## src/rtl/saa_wb_arbiter.sv

```systemverilog
// saa_wb_arbiter: write-back arbiter from the systolic-array partition to the
// single activation SRAM write port. Each SA owns a small {addr, data} FIFO; a
// round-robin arbiter drains the FIFOs into one registered valid/ready stage.
// Optional build macro: SAA_WB_STATS_EN adds a 16-bit accepted-write counter
// output (wr_count). Without it the port and counter are absent.
module saa_wb_arbiter #(
  parameter int unsigned SA_NUM     = 3,
  parameter int unsigned ADDR_W     = 10,
  parameter int unsigned DATA_W     = 16,
  parameter int unsigned FIFO_DEPTH = 4
) (
  input  logic                     clk,
  input  logic                     resetn,
  input  logic [SA_NUM-1:0]        wb_valid,
  input  logic [SA_NUM*ADDR_W-1:0] wb_addr,
  input  logic [SA_NUM*DATA_W-1:0] wb_data,
  input  logic                     flush,
  output logic                     sram_wr_en,
  output logic [ADDR_W-1:0]        sram_wr_addr,
  output logic [DATA_W-1:0]        sram_wr_data,
  input  logic                     sram_wr_ready,
  output logic [SA_NUM-1:0]        fifo_full,
  output logic [SA_NUM-1:0]        overflow_err,
  output logic                     busy
`ifdef SAA_WB_STATS_EN
  ,
  output logic [15:0]              wr_count
`endif
);

  localparam int unsigned PtrW = (FIFO_DEPTH > 1) ? $clog2(FIFO_DEPTH) : 1;
  localparam int unsigned CntW = PtrW + 1;
  localparam int unsigned GntW = (SA_NUM > 1) ? $clog2(SA_NUM) : 1;
  localparam int unsigned EntW = ADDR_W + DATA_W;

  localparam logic [CntW-1:0] DepthCnt = CntW'(FIFO_DEPTH);
  localparam logic [GntW-1:0] LastSa   = GntW'(SA_NUM - 1);

  // FIFO storage and bookkeeping, one set per requester
  logic [EntW-1:0]             mem_q [SA_NUM][FIFO_DEPTH];
  logic [SA_NUM-1:0][PtrW-1:0] wr_ptr_q;
  logic [SA_NUM-1:0][PtrW-1:0] rd_ptr_q;
  logic [SA_NUM-1:0][CntW-1:0] count_q;
  logic [SA_NUM-1:0]           overflow_q;

  // Output stage and arbiter state
  logic              en_q;
  logic [ADDR_W-1:0] addr_q;
  logic [DATA_W-1:0] data_q;
  logic [GntW-1:0]   last_grant_q;

  logic [SA_NUM-1:0] not_empty;
  logic [SA_NUM-1:0] is_full;
  logic [SA_NUM-1:0] pop;
  logic [SA_NUM-1:0] push;
  logic [SA_NUM-1:0] drop;
  logic              stage_free;
  logic              grant_valid;
  logic [GntW-1:0]   grant_idx;
  logic [EntW-1:0]   grant_head;

  // Index 'off' positions after 'base', wrapping modulo SA_NUM (off <= SA_NUM)
  function automatic logic [GntW-1:0] rr_idx(input logic [GntW-1:0] base,
                                             input int unsigned off);
    int unsigned sum;
    sum = 32'(base) + off;
    if (sum >= SA_NUM) sum = sum - SA_NUM;
    return GntW'(sum);
  endfunction

  // Per-FIFO status derived from registered counts only
  always_comb begin
    not_empty = '0;
    is_full   = '0;
    for (int unsigned i = 0; i < SA_NUM; i++) begin
      not_empty[i] = (count_q[i] != '0);
      is_full[i]   = (count_q[i] == DepthCnt);
    end
  end

  // Round-robin search: first non-empty FIFO strictly after last_grant
  always_comb begin
    grant_valid = 1'b0;
    grant_idx   = last_grant_q;
    for (int unsigned off = 1; off <= SA_NUM; off++) begin
      if (!grant_valid && not_empty[rr_idx(last_grant_q, off)]) begin
        grant_valid = 1'b1;
        grant_idx   = rr_idx(last_grant_q, off);
      end
    end
  end

  assign grant_head = mem_q[grant_idx][rd_ptr_q[grant_idx]];

  // Stage accepts a new word when empty or being consumed this cycle
  assign stage_free = !en_q || sram_wr_ready;

  // Pop/push/drop decisions; flush suppresses all of them
  always_comb begin
    pop  = '0;
    push = '0;
    drop = '0;
    for (int unsigned i = 0; i < SA_NUM; i++) begin
      pop[i]  = !flush && stage_free && grant_valid && (grant_idx == GntW'(i));
      // A full FIFO still takes a push when its head leaves in the same cycle
      push[i] = !flush && wb_valid[i] && (!is_full[i] || pop[i]);
      drop[i] = !flush && wb_valid[i] && is_full[i] && !pop[i];
    end
  end

  // FIFO entry storage (no reset needed; validity is tracked by the counts)
  always_ff @(posedge clk) begin
    for (int unsigned i = 0; i < SA_NUM; i++) begin
      if (push[i]) begin
        mem_q[i][wr_ptr_q[i]] <= {wb_addr[i*ADDR_W +: ADDR_W], wb_data[i*DATA_W +: DATA_W]};
      end
    end
  end

  // FIFO pointers, counts and sticky overflow flags
  always_ff @(posedge clk or negedge resetn) begin
    if (!resetn) begin
      wr_ptr_q   <= '0;
      rd_ptr_q   <= '0;
      count_q    <= '0;
      overflow_q <= '0;
    end else if (flush) begin
      wr_ptr_q   <= '0;
      rd_ptr_q   <= '0;
      count_q    <= '0;
      overflow_q <= '0;
    end else begin
      for (int unsigned i = 0; i < SA_NUM; i++) begin
        if (push[i]) wr_ptr_q[i] <= wr_ptr_q[i] + 1'b1;
        if (pop[i])  rd_ptr_q[i] <= rd_ptr_q[i] + 1'b1;
        case ({push[i], pop[i]})
          2'b10:   count_q[i] <= count_q[i] + 1'b1;
          2'b01:   count_q[i] <= count_q[i] - 1'b1;
          default: count_q[i] <= count_q[i];
        endcase
      end
      overflow_q <= overflow_q | drop;
    end
  end

  // Registered SRAM write stage and round-robin pointer
  always_ff @(posedge clk or negedge resetn) begin
    if (!resetn) begin
      en_q         <= 1'b0;
      addr_q       <= '0;
      data_q       <= '0;
      last_grant_q <= LastSa;
    end else if (flush) begin
      en_q         <= 1'b0;
      last_grant_q <= LastSa;
    end else if (stage_free) begin
      if (grant_valid) begin
        en_q         <= 1'b1;
        addr_q       <= grant_head[EntW-1 -: ADDR_W];
        data_q       <= grant_head[DATA_W-1:0];
        last_grant_q <= grant_idx;
      end else begin
        en_q <= 1'b0;
      end
    end
  end

`ifdef SAA_WB_STATS_EN
  logic [15:0] wr_count_q;

  // Count accepted SRAM writes, wrapping at 16 bits
  always_ff @(posedge clk or negedge resetn) begin
    if (!resetn) begin
      wr_count_q <= '0;
    end else if (flush) begin
      wr_count_q <= '0;
    end else if (en_q && sram_wr_ready) begin
      wr_count_q <= wr_count_q + 16'd1;
    end
  end

  assign wr_count = wr_count_q;
`endif

  assign sram_wr_en   = en_q;
  assign sram_wr_addr = addr_q;
  assign sram_wr_data = data_q;
  assign fifo_full    = is_full;
  assign overflow_err = overflow_q;
  assign busy         = (|not_empty) || en_q;

endmodule

```

## config.mk

```make
export PLATFORM = ihp-sg13g2
export DESIGN_NAME = saa_wb_arbiter
export DESIGN_NICKNAME = d
export VERILOG_FILES = /design/src/rtl/saa_wb_arbiter.sv
export SDC_FILE = /design/constraint.sdc
export NUM_CORES = 1
export LEC_CHECK = 0
export BUFFER_PORTS_ARGS = -buffer_cell sg13g2_buf_2
export CAP_MARGIN = 0
export CORE_MARGIN = 20
export CORE_UTILIZATION = 45
export DETAILED_ROUTE_END_ITERATION = 8
export PLACE_DENSITY = 0.67
export RECOVER_POWER = 50
export SETUP_SLACK_MARGIN = 0.2
export SLEW_MARGIN = 40
export SYNTH_ARGS = -nofsm -noshare
export SYNTH_HDL_FRONTEND = slang
export SYNTH_SLANG_ARGS = --single-unit
```

## constraint.sdc

```tcl
create_clock -name clk -period 2.46 [get_ports clk]
set_clock_uncertainty 0.2 [all_clocks]
set_input_delay 0.123 -clock clk [delete_from_list [all_inputs] [get_ports clk]]
set_output_delay 0.123 -clock clk [all_outputs]
set_load 0.02 [all_outputs]
```

==> summary.md, run 1 <==
| Metric | Value |
|---|---|
| Chip Height | 303.0 um |
| Cell with the most instances after synthesis | sg13g2_mux2_1 |
| Largest area contributor in the netlist | sg13g2_dfrbpq_1 |
| Transition time of the tightest slew-check pin | 366.4 ps |
| Maximum net fanout on the critical path | 8 |
| Startpoint types | flip-flop |
| Detail Placement HPWL | around 47000 um |
| Synthesized area per cell | ~25 um2 |
| Type of the most critical hold path | reg2reg |
| Pleak | approximately 2.1 uW |
| Final antenna diode count | 0 |
| Internal power contribution | 18580 uW |
| Sink count of the clock tree | 365 |
| Global routing usage on Metal3 | about 14% |
| Mapped cell area | 31120 um2 |
| Final hold violations | 0 |
| Net Sw Power | approximately 6400 uW |
| Endpoints failing setup | 0 |
| Achievable frequency | roughly 450 MHz |
| Power per cell area | around 660 nW/um2 |
| Sum of negative setup slack | 0 ps |
| Row count | approximately 70 |
| Cells after DPL | 1719 |
| Total global routing track utilization | 8.512% |
| Sequential power share | a little under half |
| Synthesized netlist cell count | ~1.3k |
| Crit path kind | reg2reg |
| Outcome | completed |
| Tap Count | 0 |
| Die outline width | about 300 um |
| Antenna Violating Nets Remaining | 0 |
| Final critical-path required period | about 2200 ps |
| Top-level I/O count | 119 |
| Clock network latency to the later pin of the worst-skew pair | about 330 ps |
| Required time at the endpoint of the critical path | approximately 2500 ps |
| Initial DRC Count | between 500 and 600 |
| Final routed wire length divided by cell count | between 30 and 40 um |
| Part of the total power dissipated in the clock network | approximately a fifth |
| Post-synthesis sequential area ratio | between 50% and 60% |
| Main flop type after synthesis | sg13g2_dfrbpq_1 |
| Top cells by instance count after synthesis | sg13g2_mux2_1, sg13g2_dfrbpq_1, sg13g2_a22oi_1, sg13g2_nand2_1, sg13g2_o21ai_1 |
| Max-fanout violation count | 0 |
| Slew Viols, Final | 0 |
| CTS tree | done |
| Number of vias in the routed layout | roughly 11k |
| Final-stage net count | about 2.0k |
| Synth Register Bits | approximately 370 |
| Number of antenna violations at the first check in global routing | 0 |
| Headroom to the max-slew limit | roughly 85% |
| Yosys warning total | 2 |
| Number of standard cells in the final layout excluding fillers | between 1.5k and 2k |
| Core region area | a little under 70000 um2 |
| Most area-consuming cells after synthesis | sg13g2_dfrbpq_1, sg13g2_mux2_1, sg13g2_a22oi_1 |
| Sw frac | 25.74% |
| Proportion of layout cells with a drive suffix above 1 | 11.30% |
| Arr. time, crit path | 2230 ps |
| Final routed wirelength across all metal layers | 61110 um |
| Starting density of the core | a little under half |
| Die ar. | between 90000 and 100000 um2 |
| Maximum number of pins on one net before global-route repair | 9 |
| Capturing element type of the critical path | flip-flop |
| Total congestion overflow after global routing | 0 |
| Unrepaired setup endpoints after global routing | false |
| Worst ir drop on vdd | 0.01767 V |
| Vias per inst | 5.966 |
| Most Crowded Layer GR | Metal2 |
| Area fraction of the dominant cell type after synthesis | between 50% and 60% |
| Metal2 routing resource usage after global routing | between 20% and 30% |
| Buffers added on ports | around 120 |
| Global-route wire length before repair | 90150 um |
| Clock-pin slew on the worst setup and hold paths | 30 ps |
| Buffer depth of the longest clock path | 3 |
| Htree depth | 3 |
| First-pass iteration count of the detailed router | 7 |
| Number of buffers created by CTS | 55 |
| Remaining DRCs | 0 |
| Clk root buf | sg13g2_buf_8 |
| Fraction of power consumed by combinational cells | 33.3% |
| Max Cap Violations | 0 |
| Routability-driven placement congestion ratio | between 0.5 and 0.6 |
| Area overhead of the layout relative to synthesis | 22.60% |
| GR Layer Usage Metal4 | less than 1% |
| Post-route fraction of the period consumed by the critical path | between 90% and 100% |
| Number of global-route vias before repair | between 10k and 15k |
| Unique masters post-synth | 34 |
[timing repair]
action | in CTS | in global routing
setup buffers | 0 | 8
pin swaps | 0 | 5
gates resized for setup | 1 | 18
hold buffers | 83 | 0
endpoints found under the hold margin | 334 | 0
endpoints found under the setup margin | 8 | 189
[per-stage QoR]
| step | cell area (um2) | hold slack (ps) | setup WS (ps) | util [%] | total power, uW |
|---|---|---|---|---|---|
| after floorplan | 33380 | 20.01 | 672.2 | - | 18040 |
| after detailed placement | 34360 | 72.69 | 164.9 | 50.91 | 20130 |
| after CTS | 38130 | 11.49 | 231.3 | 56.50 | 25060 |
| after global placement | 34360 | 72.41 | 201.4 | 50.91 | 19930 |
| final | 38160 | 79.05 | 239.8 | 56.54 | 25030 |
| after global routing | 38160 | 95.37 | 103.2 | 56.54 | 26070 |
[flip-flops by register name (all words and copies together), names as in the netlist]
name / count
overflow_err: 3
mem_q: 312
sram_wr_en: 1
last_grant_q: 2
rd_ptr_q: 6
wr_ptr_q: 6
sram_wr_addr: 10
sram_wr_data: 16
count_q: 9
[worst paths after layout]
| kind | slack (ps) | cells past startpoint | start | end |
|---|---|---|---|---|
| worst max register to register | 240 | 9 | count_q[1] | mem_q[1][61] |
| worst min register to register | 80 | 2 | overflow_err[1] | overflow_err[1] |
| max in group asynchronous | 1500 | 3 | resetn | sram_wr_data[10] |
| worst min-delay path | 80 | 2 | overflow_err[1] | overflow_err[1] |
| min in group asynchronous | 110 | 2 | resetn | rd_ptr_q[4] |
| worst max-delay path | 240 | 9 | count_q[1] | mem_q[1][61] |
[kinds of logic (layout without fill, tap and decap cells)]
kind of cell,Yosys count,count (layout),synth area share [%]
multiplexers,448,448,27.79
AND/OR/NAND/NOR,134,134,3.778
AO/OA/AOI/OAI,177,177,5.916
buffers and inverters,115,421,4.524
XOR/XNOR,11,11,0.5131
other,1,312,0.02332
flip-flops,365,365,57.46
[placed cells by master, fill, tap and decap left out, types with 4 or more instances in the layout]
cell type / instances
sg13g2_mux2_1: 422
sg13g2_dfrbpq_1: 365
sg13g2_tiehi: 312
sg13g2_buf_1: 127
sg13g2_buf_2: 124
sg13g2_a22oi_1: 108
sg13g2_dlygate4sd3_1: 83
sg13g2_buf_16: 48
sg13g2_nand2_1: 47
sg13g2_o21ai_1: 44
sg13g2_nor2_1: 28
sg13g2_mux4_1: 26
sg13g2_a21oi_1: 16
sg13g2_buf_4: 16
sg13g2_buf_8: 14
sg13g2_and2_1: 12
sg13g2_inv_1: 9
sg13g2_nand3_1: 9
sg13g2_nor2b_1: 7
sg13g2_a21o_1: 6
sg13g2_or3_1: 6
sg13g2_xnor2_1: 6
sg13g2_nor3_1: 5
sg13g2_xor2_1: 5
sg13g2_nor3_2: 4
[cell type report]
type,instances,area (um2)
Tie cell,312,2264
Timing Repair Buffer,354,3729
Fill cell,3369,29330
Inverter,9,48.99
Clock buffer,58,2413
Multi-Input combinational cell,770,11820
Sequential cell,365,17880
[power groups by stage]
stage / Sequential [uW] / Combinational (uW) / Clock [uW]
3_3_place_gp: 11900 / 8030 / 0
4_1_cts: 11900 / 8320 / 4860
5_1_grt: 12000 / 8990 / 5050
2_1_floorplan: 11600 / 6400 / 0
3_5_place_dp: 11900 / 8180 / 0
6_report: 11900 / 8340 / 4820
[worst max-delay path, stage by stage (launching register included)]
cell and delay [ps]:
sg13g2_dfrbpq_1 230, sg13g2_or3_1 240, sg13g2_a221oi_1 230, sg13g2_a21oi_1 230, sg13g2_nor3_2 150, sg13g2_nand2_1 120
sg13g2_nor2_1 70, sg13g2_buf_2 190, sg13g2_buf_2 230, sg13g2_mux2_1 210
[per-layer routing]
| layer | routed length [um] | up-vias |
|---|---|---|
| Metal5 | 47 | - |
| Metal4 | 1348 | 6 |
| Metal3 | 27620 | 161 |
| Metal2 | 32090 | 5149 |
| Metal1 | - | 5828 |
Note: power is estimated with default switching activity, not from simulation.
==> inputs of run 2 (changes only) <==
--- a/config.mk
+++ b/config.mk
@@ -8,11 +8,11 @@
 export BUFFER_PORTS_ARGS = -buffer_cell sg13g2_buf_2
 export CAP_MARGIN = 0
 export CORE_MARGIN = 20
-export CORE_UTILIZATION = 45
+export CORE_UTILIZATION = 30
 export DETAILED_ROUTE_END_ITERATION = 8
-export PLACE_DENSITY = 0.67
+export PLACE_DENSITY = 0.49
 export RECOVER_POWER = 50
-export SETUP_SLACK_MARGIN = 0.2
+export SETUP_SLACK_MARGIN = 0.3
 export SLEW_MARGIN = 40
 export SYNTH_ARGS = -nofsm -noshare
 export SYNTH_HDL_FRONTEND = slang
==> run 2 against run 1 <==
  * Global-route usage fell by 1.9 points
  * Sequential share of layout area fell by 0.76 points
  * Clock power rose by 7.7%
  * Critical endpoint is now mem_q[2][67]
==> summary.md, run 2 (synthesis gave the netlist of run 1 again) <==
| Metric | Value |
|---|---|
| Net Sw Power | around 6600 uW |
| Metal2 Routed Length | between 30000 and 40000 um |
| Transition time of the tightest slew-check pin | slightly below 400 ps |
| Required time at the endpoint of the critical path | approximately 2400 ps |
| Register cell area after layout | roughly 18000 um2 |
| CTS tree | done |
| Starting density of the core | a little under a third |
| Global-route wire length before repair | 97220 um |
| Number of vias in the routed layout | around 11k |
| Core region area | between 100000 and 150000 um2 |
| Post-route fraction of the period consumed by the critical path | 89.23% |
| Fraction of power consumed by combinational cells | between 30 and 40% |
| Row count | between 80 and 90 |
| Clock-pin slew on the worst setup and hold paths | 30 ps |
| Global routing usage on Metal3 | between 10 and 15% |
| Sum of negative setup slack | 0 ps |
| Worst slack after detailed placement | 159.6 ps |
| Area overhead of the layout relative to synthesis | 24.63% |
| Final antenna diode count | 0 |
| Slew Viols, Final | 0 |
| Outcome | completed |
| Type of the most critical hold path | reg2reg |
| Most frequent cells in the layout | sg13g2_mux2_1, sg13g2_dfrbpq_1, sg13g2_tiehi, sg13g2_buf_2, sg13g2_buf_1 |
| Metal4 WL post-DR | 436 um |
| Die outline width | 362.1 um |
| Htree depth | 3 |
| Chip Height | 362.1 um |
| Arr. time, crit path | approximately 2200 ps |
| Top-level I/O count | ~120 |
| Clk root buf | sg13g2_buf_16 |
| Number of antenna violations at the first check in global routing | 0 |
| Clock network latency to the later pin of the worst-skew pair | between 200 and 300 ps |
| Total congestion overflow after global routing | 0 |
| Cells after DPL | 1727 |
| Commonest non-fill, non-tap cell in the layout | sg13g2_mux2_1 |
| Crit path kind | reg2reg |
| Endpoints failing setup | 0 |
| WL Metal3 | around 35000 um |
| Startpoint types | flip-flop |
| Final setup slack of the worst path | about 260 ps |
| Initial DRC Count | a little over 400 |
| Final-stage net count | 1979 |
| Number of global-route vias before repair | around 12k |
| Setup slack, reg-to-reg | ~260 ps |
| Capturing element type of the critical path | flip-flop |
| Sequential power share | 46.1% |
| Metal2 routing resource usage after global routing | approximately 14% |
| Number of buffers created by CTS | between 50 and 60 |
| Die ar. | 131100 um2 |
| Headroom to the max-slew limit | approximately 85% |
| Final routed wire length divided by cell count | approximately 35 um |
| Tap Count | 0 |
| Total global routing track utilization | between 6 and 7% |
| Routability-driven placement congestion ratio | ~0.51 |
| Sink count of the clock tree | ~370 |
| Unrepaired setup endpoints after global routing | true |
| First-pass iteration count of the detailed router | 4 |
| Final routed wirelength across all metal layers | roughly 66000 um |
| Pleak | 4.234 uW |
| Max reg flops | roughly 310 |
| GR Layer Usage Metal4 | 0% |
| Most Crowded Layer GR | Metal2 |
| Buffers added on ports | 118 |
| Detail Placement HPWL | about 50000 um |
| Final hold violations | 0 |
| Max Cap Violations | 0 |
| Power per cell area | around 660 nW/um2 |
| Final critical-path required period | around 2200 ps |
| Achievable frequency | 455.5 MHz |
| Vias per inst | 5.849 |
| Max-fanout violation count | 0 |
| Antenna Violating Nets Remaining | 0 |
| Area used by multi-input combinational logic | around 12000 um2 |
| Maximum net fanout on the critical path | 7 |
| Fillcell total | about 6k |
| Part of the total power dissipated in the clock network | between 20 and 25% |
| Sw frac | between 20% and 30% |
| Worst ir drop on vdd | a little over 0.02 V |
| Buffer depth of the longest clock path | 3 |
| Design Power | ~26000 uW |
| Remaining DRCs | 0 |
| Number of standard cells in the final layout excluding fillers | 1895 |
| Proportion of layout cells with a drive suffix above 1 | between 10 and 15% |
| Internal power contribution | roughly 19000 uW |
| Maximum number of pins on one net before global-route repair | 9 |
==> run 2: changes by cell type in the layout (fill, tap and decap cells not counted), sizes merged <==
cell / previous run / this run
dlygate4sd3: 83 / 85
buf: 329 / 354
==> run 2: path summary, 6_finish.rpt <==
| path | from | endpoint | cells past startpoint |
|---|---|---|---|
| worst max-delay path | count_q[1] | mem_q[2][67] | 10 |
| worst min-delay path | sram_wr_data[0] | sram_wr_data[0] | 2 |
| worst max register to register | count_q[1] | mem_q[2][67] | 10 |
| worst min register to register | sram_wr_data[0] | sram_wr_data[0] | 2 |
| max in group asynchronous | resetn | sram_wr_data[15] | 4 |
| min in group asynchronous | resetn | rd_ptr_q[3] | 2 |
==> run 2: worst max-delay path, stage by stage, from the launching register on <==
cell and delay, ps:
sg13g2_dfrbpq_1 220, sg13g2_or3_1 240, sg13g2_a22oi_1 110, sg13g2_buf_1 100, sg13g2_nand3_1 120, sg13g2_nand2_2 60
sg13g2_nand2_1 220, sg13g2_or3_1 360, sg13g2_buf_4 190, sg13g2_buf_8 120, sg13g2_mux2_1 140
==> run 2: power by group through the flow <==
| stage | clock [uW] | combinational (uW) | sequential (uW) |
|---|---|---|---|
| after floorplan | 0 | 6400 | 11600 |
| after global placement | 0 | 8230 | 11900 |
| after detailed placement | 0 | 8290 | 11900 |
| after CTS | 5270 | 8560 | 11900 |
| after global routing | 5490 | 9460 | 12000 |
| final | 5190 | 8660 | 11800 |
==> run 2: stage by stage <==
step	hold WS (ps)	area, um2	util, %
finish	79.15	38790	37.99
global route	98.79	38790	37.99
CTS	84.98	38620	37.82
detailed placement	76.88	34450	33.74
global placement	73.05	34450	33.74
floorplan	20.01	33380	-
==> run 2: final cells by class <==
cell class / instances / area share (%)
Sequential cell: 365 / 46.11
Multi-Input combinational cell: 770 / 30.48
Timing Repair Buffer: 381 / 10.72
Clock buffer: 58 / 6.726
Tie cell: 312 / 5.837
Inverter: 9 / 0.1263
==> run 2: repair_timing <==
action	CTS	global route
hold buffers	85	0
setup endpoints to repair	131	184
endpoints found under the hold margin	330	0
gates cloned	0	0
pin swaps	4	6
setup buffers	11	14
gates resized for setup	11	49
==> run 2: per-layer routing <==
layer	vias up	share of wire (%)
Metal4	0	0.66
Metal1	5883	-
Metal3	69	52
Metal2	5131	47
Metal5	-	0
==> inputs of run 3 (changes only) <==
--- a/config.mk
+++ b/config.mk
@@ -8,11 +8,11 @@
 export BUFFER_PORTS_ARGS = -buffer_cell sg13g2_buf_2
 export CAP_MARGIN = 0
 export CORE_MARGIN = 20
-export CORE_UTILIZATION = 30
+export CORE_UTILIZATION = 54
 export DETAILED_ROUTE_END_ITERATION = 8
-export PLACE_DENSITY = 0.49
+export PLACE_DENSITY = 0.78
 export RECOVER_POWER = 50
-export SETUP_SLACK_MARGIN = 0.3
+export SETUP_SLACK_MARGIN = 0.5
 export SLEW_MARGIN = 40
 export SYNTH_ARGS = -nofsm -noshare
 export SYNTH_HDL_FRONTEND = slang
==> run 3 against run 2 <==
  * Final cell count up 3.7%
  * Clock power fell by 7.5%
  * Flip-flop and latch count is the same
  * First-iteration DRC count is 66% higher
  * Register-to-register slack improved by 30 ps
  * Maximum frequency grew 1.5%
  * Count of clock-buffer cells in the layout is the same
  * Critical path type unchanged
  * Critical endpoint is now mem_q[1][79]
  * Largest power group unchanged
==> summary.md, run 3 (synthesis gave the netlist of run 1 again) <==
| Metric | Value |
|---|---|
| Number of standard cells in the final layout excluding fillers | just under 2k |
| Starting density of the core | 55.45% |
| Buffers added on ports | 118 |
| Required time at the endpoint of the critical path | between 2000 and 2500 ps |
| Htree depth | 3 |
| Final hold violations | 0 |
| Max-fanout violation count | 0 |
| Endpoints failing setup | 0 |
| Number of vias in the routed layout | between 10k and 15k |
| Clk root buf | sg13g2_buf_8 |
| Type of the most critical hold path | reg2reg |
| Final-stage net count | about 2.1k |
| Outcome | completed |
| Antenna Violating Nets Remaining | 0 |
| Final critical-path required period | around 2200 ps |
| Min-Delay Endpoint | sram_wr_data[1] |
| First-pass iteration count of the detailed router | 4 |
| Worst Hold Slack | 77.02 ps |
| Launching point of the worst reg2reg path | count_q[0] |
| Vias per inst | ~6 |
| Hold wc startpoint | sram_wr_data[1] |
| Area overhead of the layout relative to synthesis | 28.98% |
| Maximum number of pins on one net before global-route repair | 9 |
| Die outline width | 280.1 um |
| Capturing element type of the critical path | flip-flop |
| Buffer depth of the longest clock path | 3 |
| Clock-pin slew on the worst setup and hold paths | 30 ps |
| Sink count of the clock tree | approximately 370 |
| Pleak | between 1 and 1.5 uW |
| Setup slack, reg-to-reg | roughly 300 ps |
| Maximum net fanout on the critical path | 8 |
| Number of global-route vias before repair | roughly 12k |
| Worst Reg2Reg Path Length in Cells | 11 |
| Headroom to the max-slew limit | a little over four fifths |
| Detail Placement HPWL | approximately 45000 um |
| Post-route fraction of the period consumed by the critical path | between 80% and 90% |
| Sum of negative setup slack | 0 ps |
| Unrepaired setup endpoints after global routing | true |
| Chip Height | 280.1 um |
| Power per cell area | around 660 nW/um2 |
| Slew Viols, Final | 0 |
| Final antenna diode count | 0 |
| CTS tree | done |
| Max reg flops | 312 |
| Remaining DRCs | 0 |
| Die ar. | 78440 um2 |
| Arr. time, crit path | around 2200 ps |
| Initial DRC Count | 683 |
| Proportion of layout cells with a drive suffix above 1 | approximately 14% |
| Final routed wire length divided by cell count | between 30 and 40 um |
| Worst ir drop on vdd | roughly 0.011 V |
| Total global routing track utilization | about a tenth |
| Cell depth of the worst min-delay path | 2 |
| Total congestion overflow after global routing | 0 |
| Achievable frequency | 462.5 MHz |
| Crit path kind | reg2reg |
| Tap Count | 0 |
| Number of buffers created by CTS | 55 |
| Commonest non-fill, non-tap cell in the layout | sg13g2_mux2_1 |
| Number of antenna violations at the first check in global routing | 0 |
| Global-route wire length before repair | about 92000 um |
| Core region area | about 56000 um2 |
| Most frequent cells in the layout | sg13g2_mux2_1, sg13g2_dfrbpq_1, sg13g2_tiehi, sg13g2_buf_1, sg13g2_buf_2 |
| Launch point of the critical path | count_q[0] |
| Startpoint types | flip-flop |
| Max Cap Violations | 0 |
| Row count | 62 |
| Routability-driven placement congestion ratio | around 0.5 |
| Cells after DPL | 1715 |
| Transition time of the tightest slew-check pin | about 400 ps |
| Final routed wirelength across all metal layers | between 60000 and 70000 um |
| Design Power | 26440 uW |
| Clock network latency to the later pin of the worst-skew pair | about 320 ps |
| Top-level I/O count | roughly 120 |
| FF-to-FF End | mem_q[1][79] |
run 3: cell types whose count changed in the layout (fill, tap and decap cells not counted), moves of 8 or more:
cell | before | now
sg13g2_buf_8 | 14 | 46
sg13g2_buf_1 | 129 | 171
sg13g2_buf_2 | 130 | 116
sg13g2_buf_16 | 57 | 65
run 3: final cells by class:
cell class | count | area (um2)
timing repair buffer | 452 | 5692
sequential | 365 | 17890
inverter | 9 | 48.99
clock buffer | 58 | 2413
tie | 312 | 2264
multi-input combinational | 770 | 11830
fill | 2195 | 15990
run 3: routing by layer:
layer / global-route usage (%) / share of wire, % / vias up / wire, um
Metal3: 16.39 / 43 / 352 / 27570
Metal1: - / - / 6032 / -
Metal5: 0 / 0 / - / 0
Metal4: 0.2307 / 3.6 / 0 / 2303
Metal2: 25.20 / 53 / 5483 / 34270
run 3: power by group:
group / internal [uW] / switching (uW)
registers: 11000 / 859
logic: 5490 / 4280
clock network: 3120 / 1680
run 3: worst max path at each step:
stage                             endpoint  slack [ps]  cells after the start
after floorplan              mem_q[1][100]         670                     11
after global placement        mem_q[0][63]         140                      7
after detailed placement      mem_q[0][63]          80                      7
after CTS                 sram_wr_data[14]         460                     11
after global routing          mem_q[1][96]         190                     11
final                         mem_q[1][79]         300                     11
run 3: critical path: stages (launching register included):
cell,delay (ps)
sg13g2_dfrbpq_1,190
sg13g2_buf_8,90
sg13g2_nor3_1,240
sg13g2_a21o_1,190
sg13g2_buf_1,90
sg13g2_a21oi_1,130
sg13g2_nor3_2,160
sg13g2_nor2b_1,200
sg13g2_nor2b_1,170
sg13g2_buf_8,120
sg13g2_buf_2,100
sg13g2_mux2_1,160
run 3: through the flow:
step	setup slack (ps)	util, %	area [um2]
2_1_floorplan	672.2	-	33380
3_3_place_gp	140.9	61.04	34260
3_5_place_dp	79.30	61.04	34260
4_1_cts	460.1	69.48	39000
5_1_grt	187.6	71.51	40140
6_report	298.0	71.51	40140
run 3: repair_timing:
item / in CTS / in global routing
hold buffers: 84 / 0
endpoints found under the setup margin: 335 / 311
hold endpoints to repair: 334 / 0
pin swaps: 21 / 30
gates resized for setup: 100 / 112
setup buffers: 49 / 60
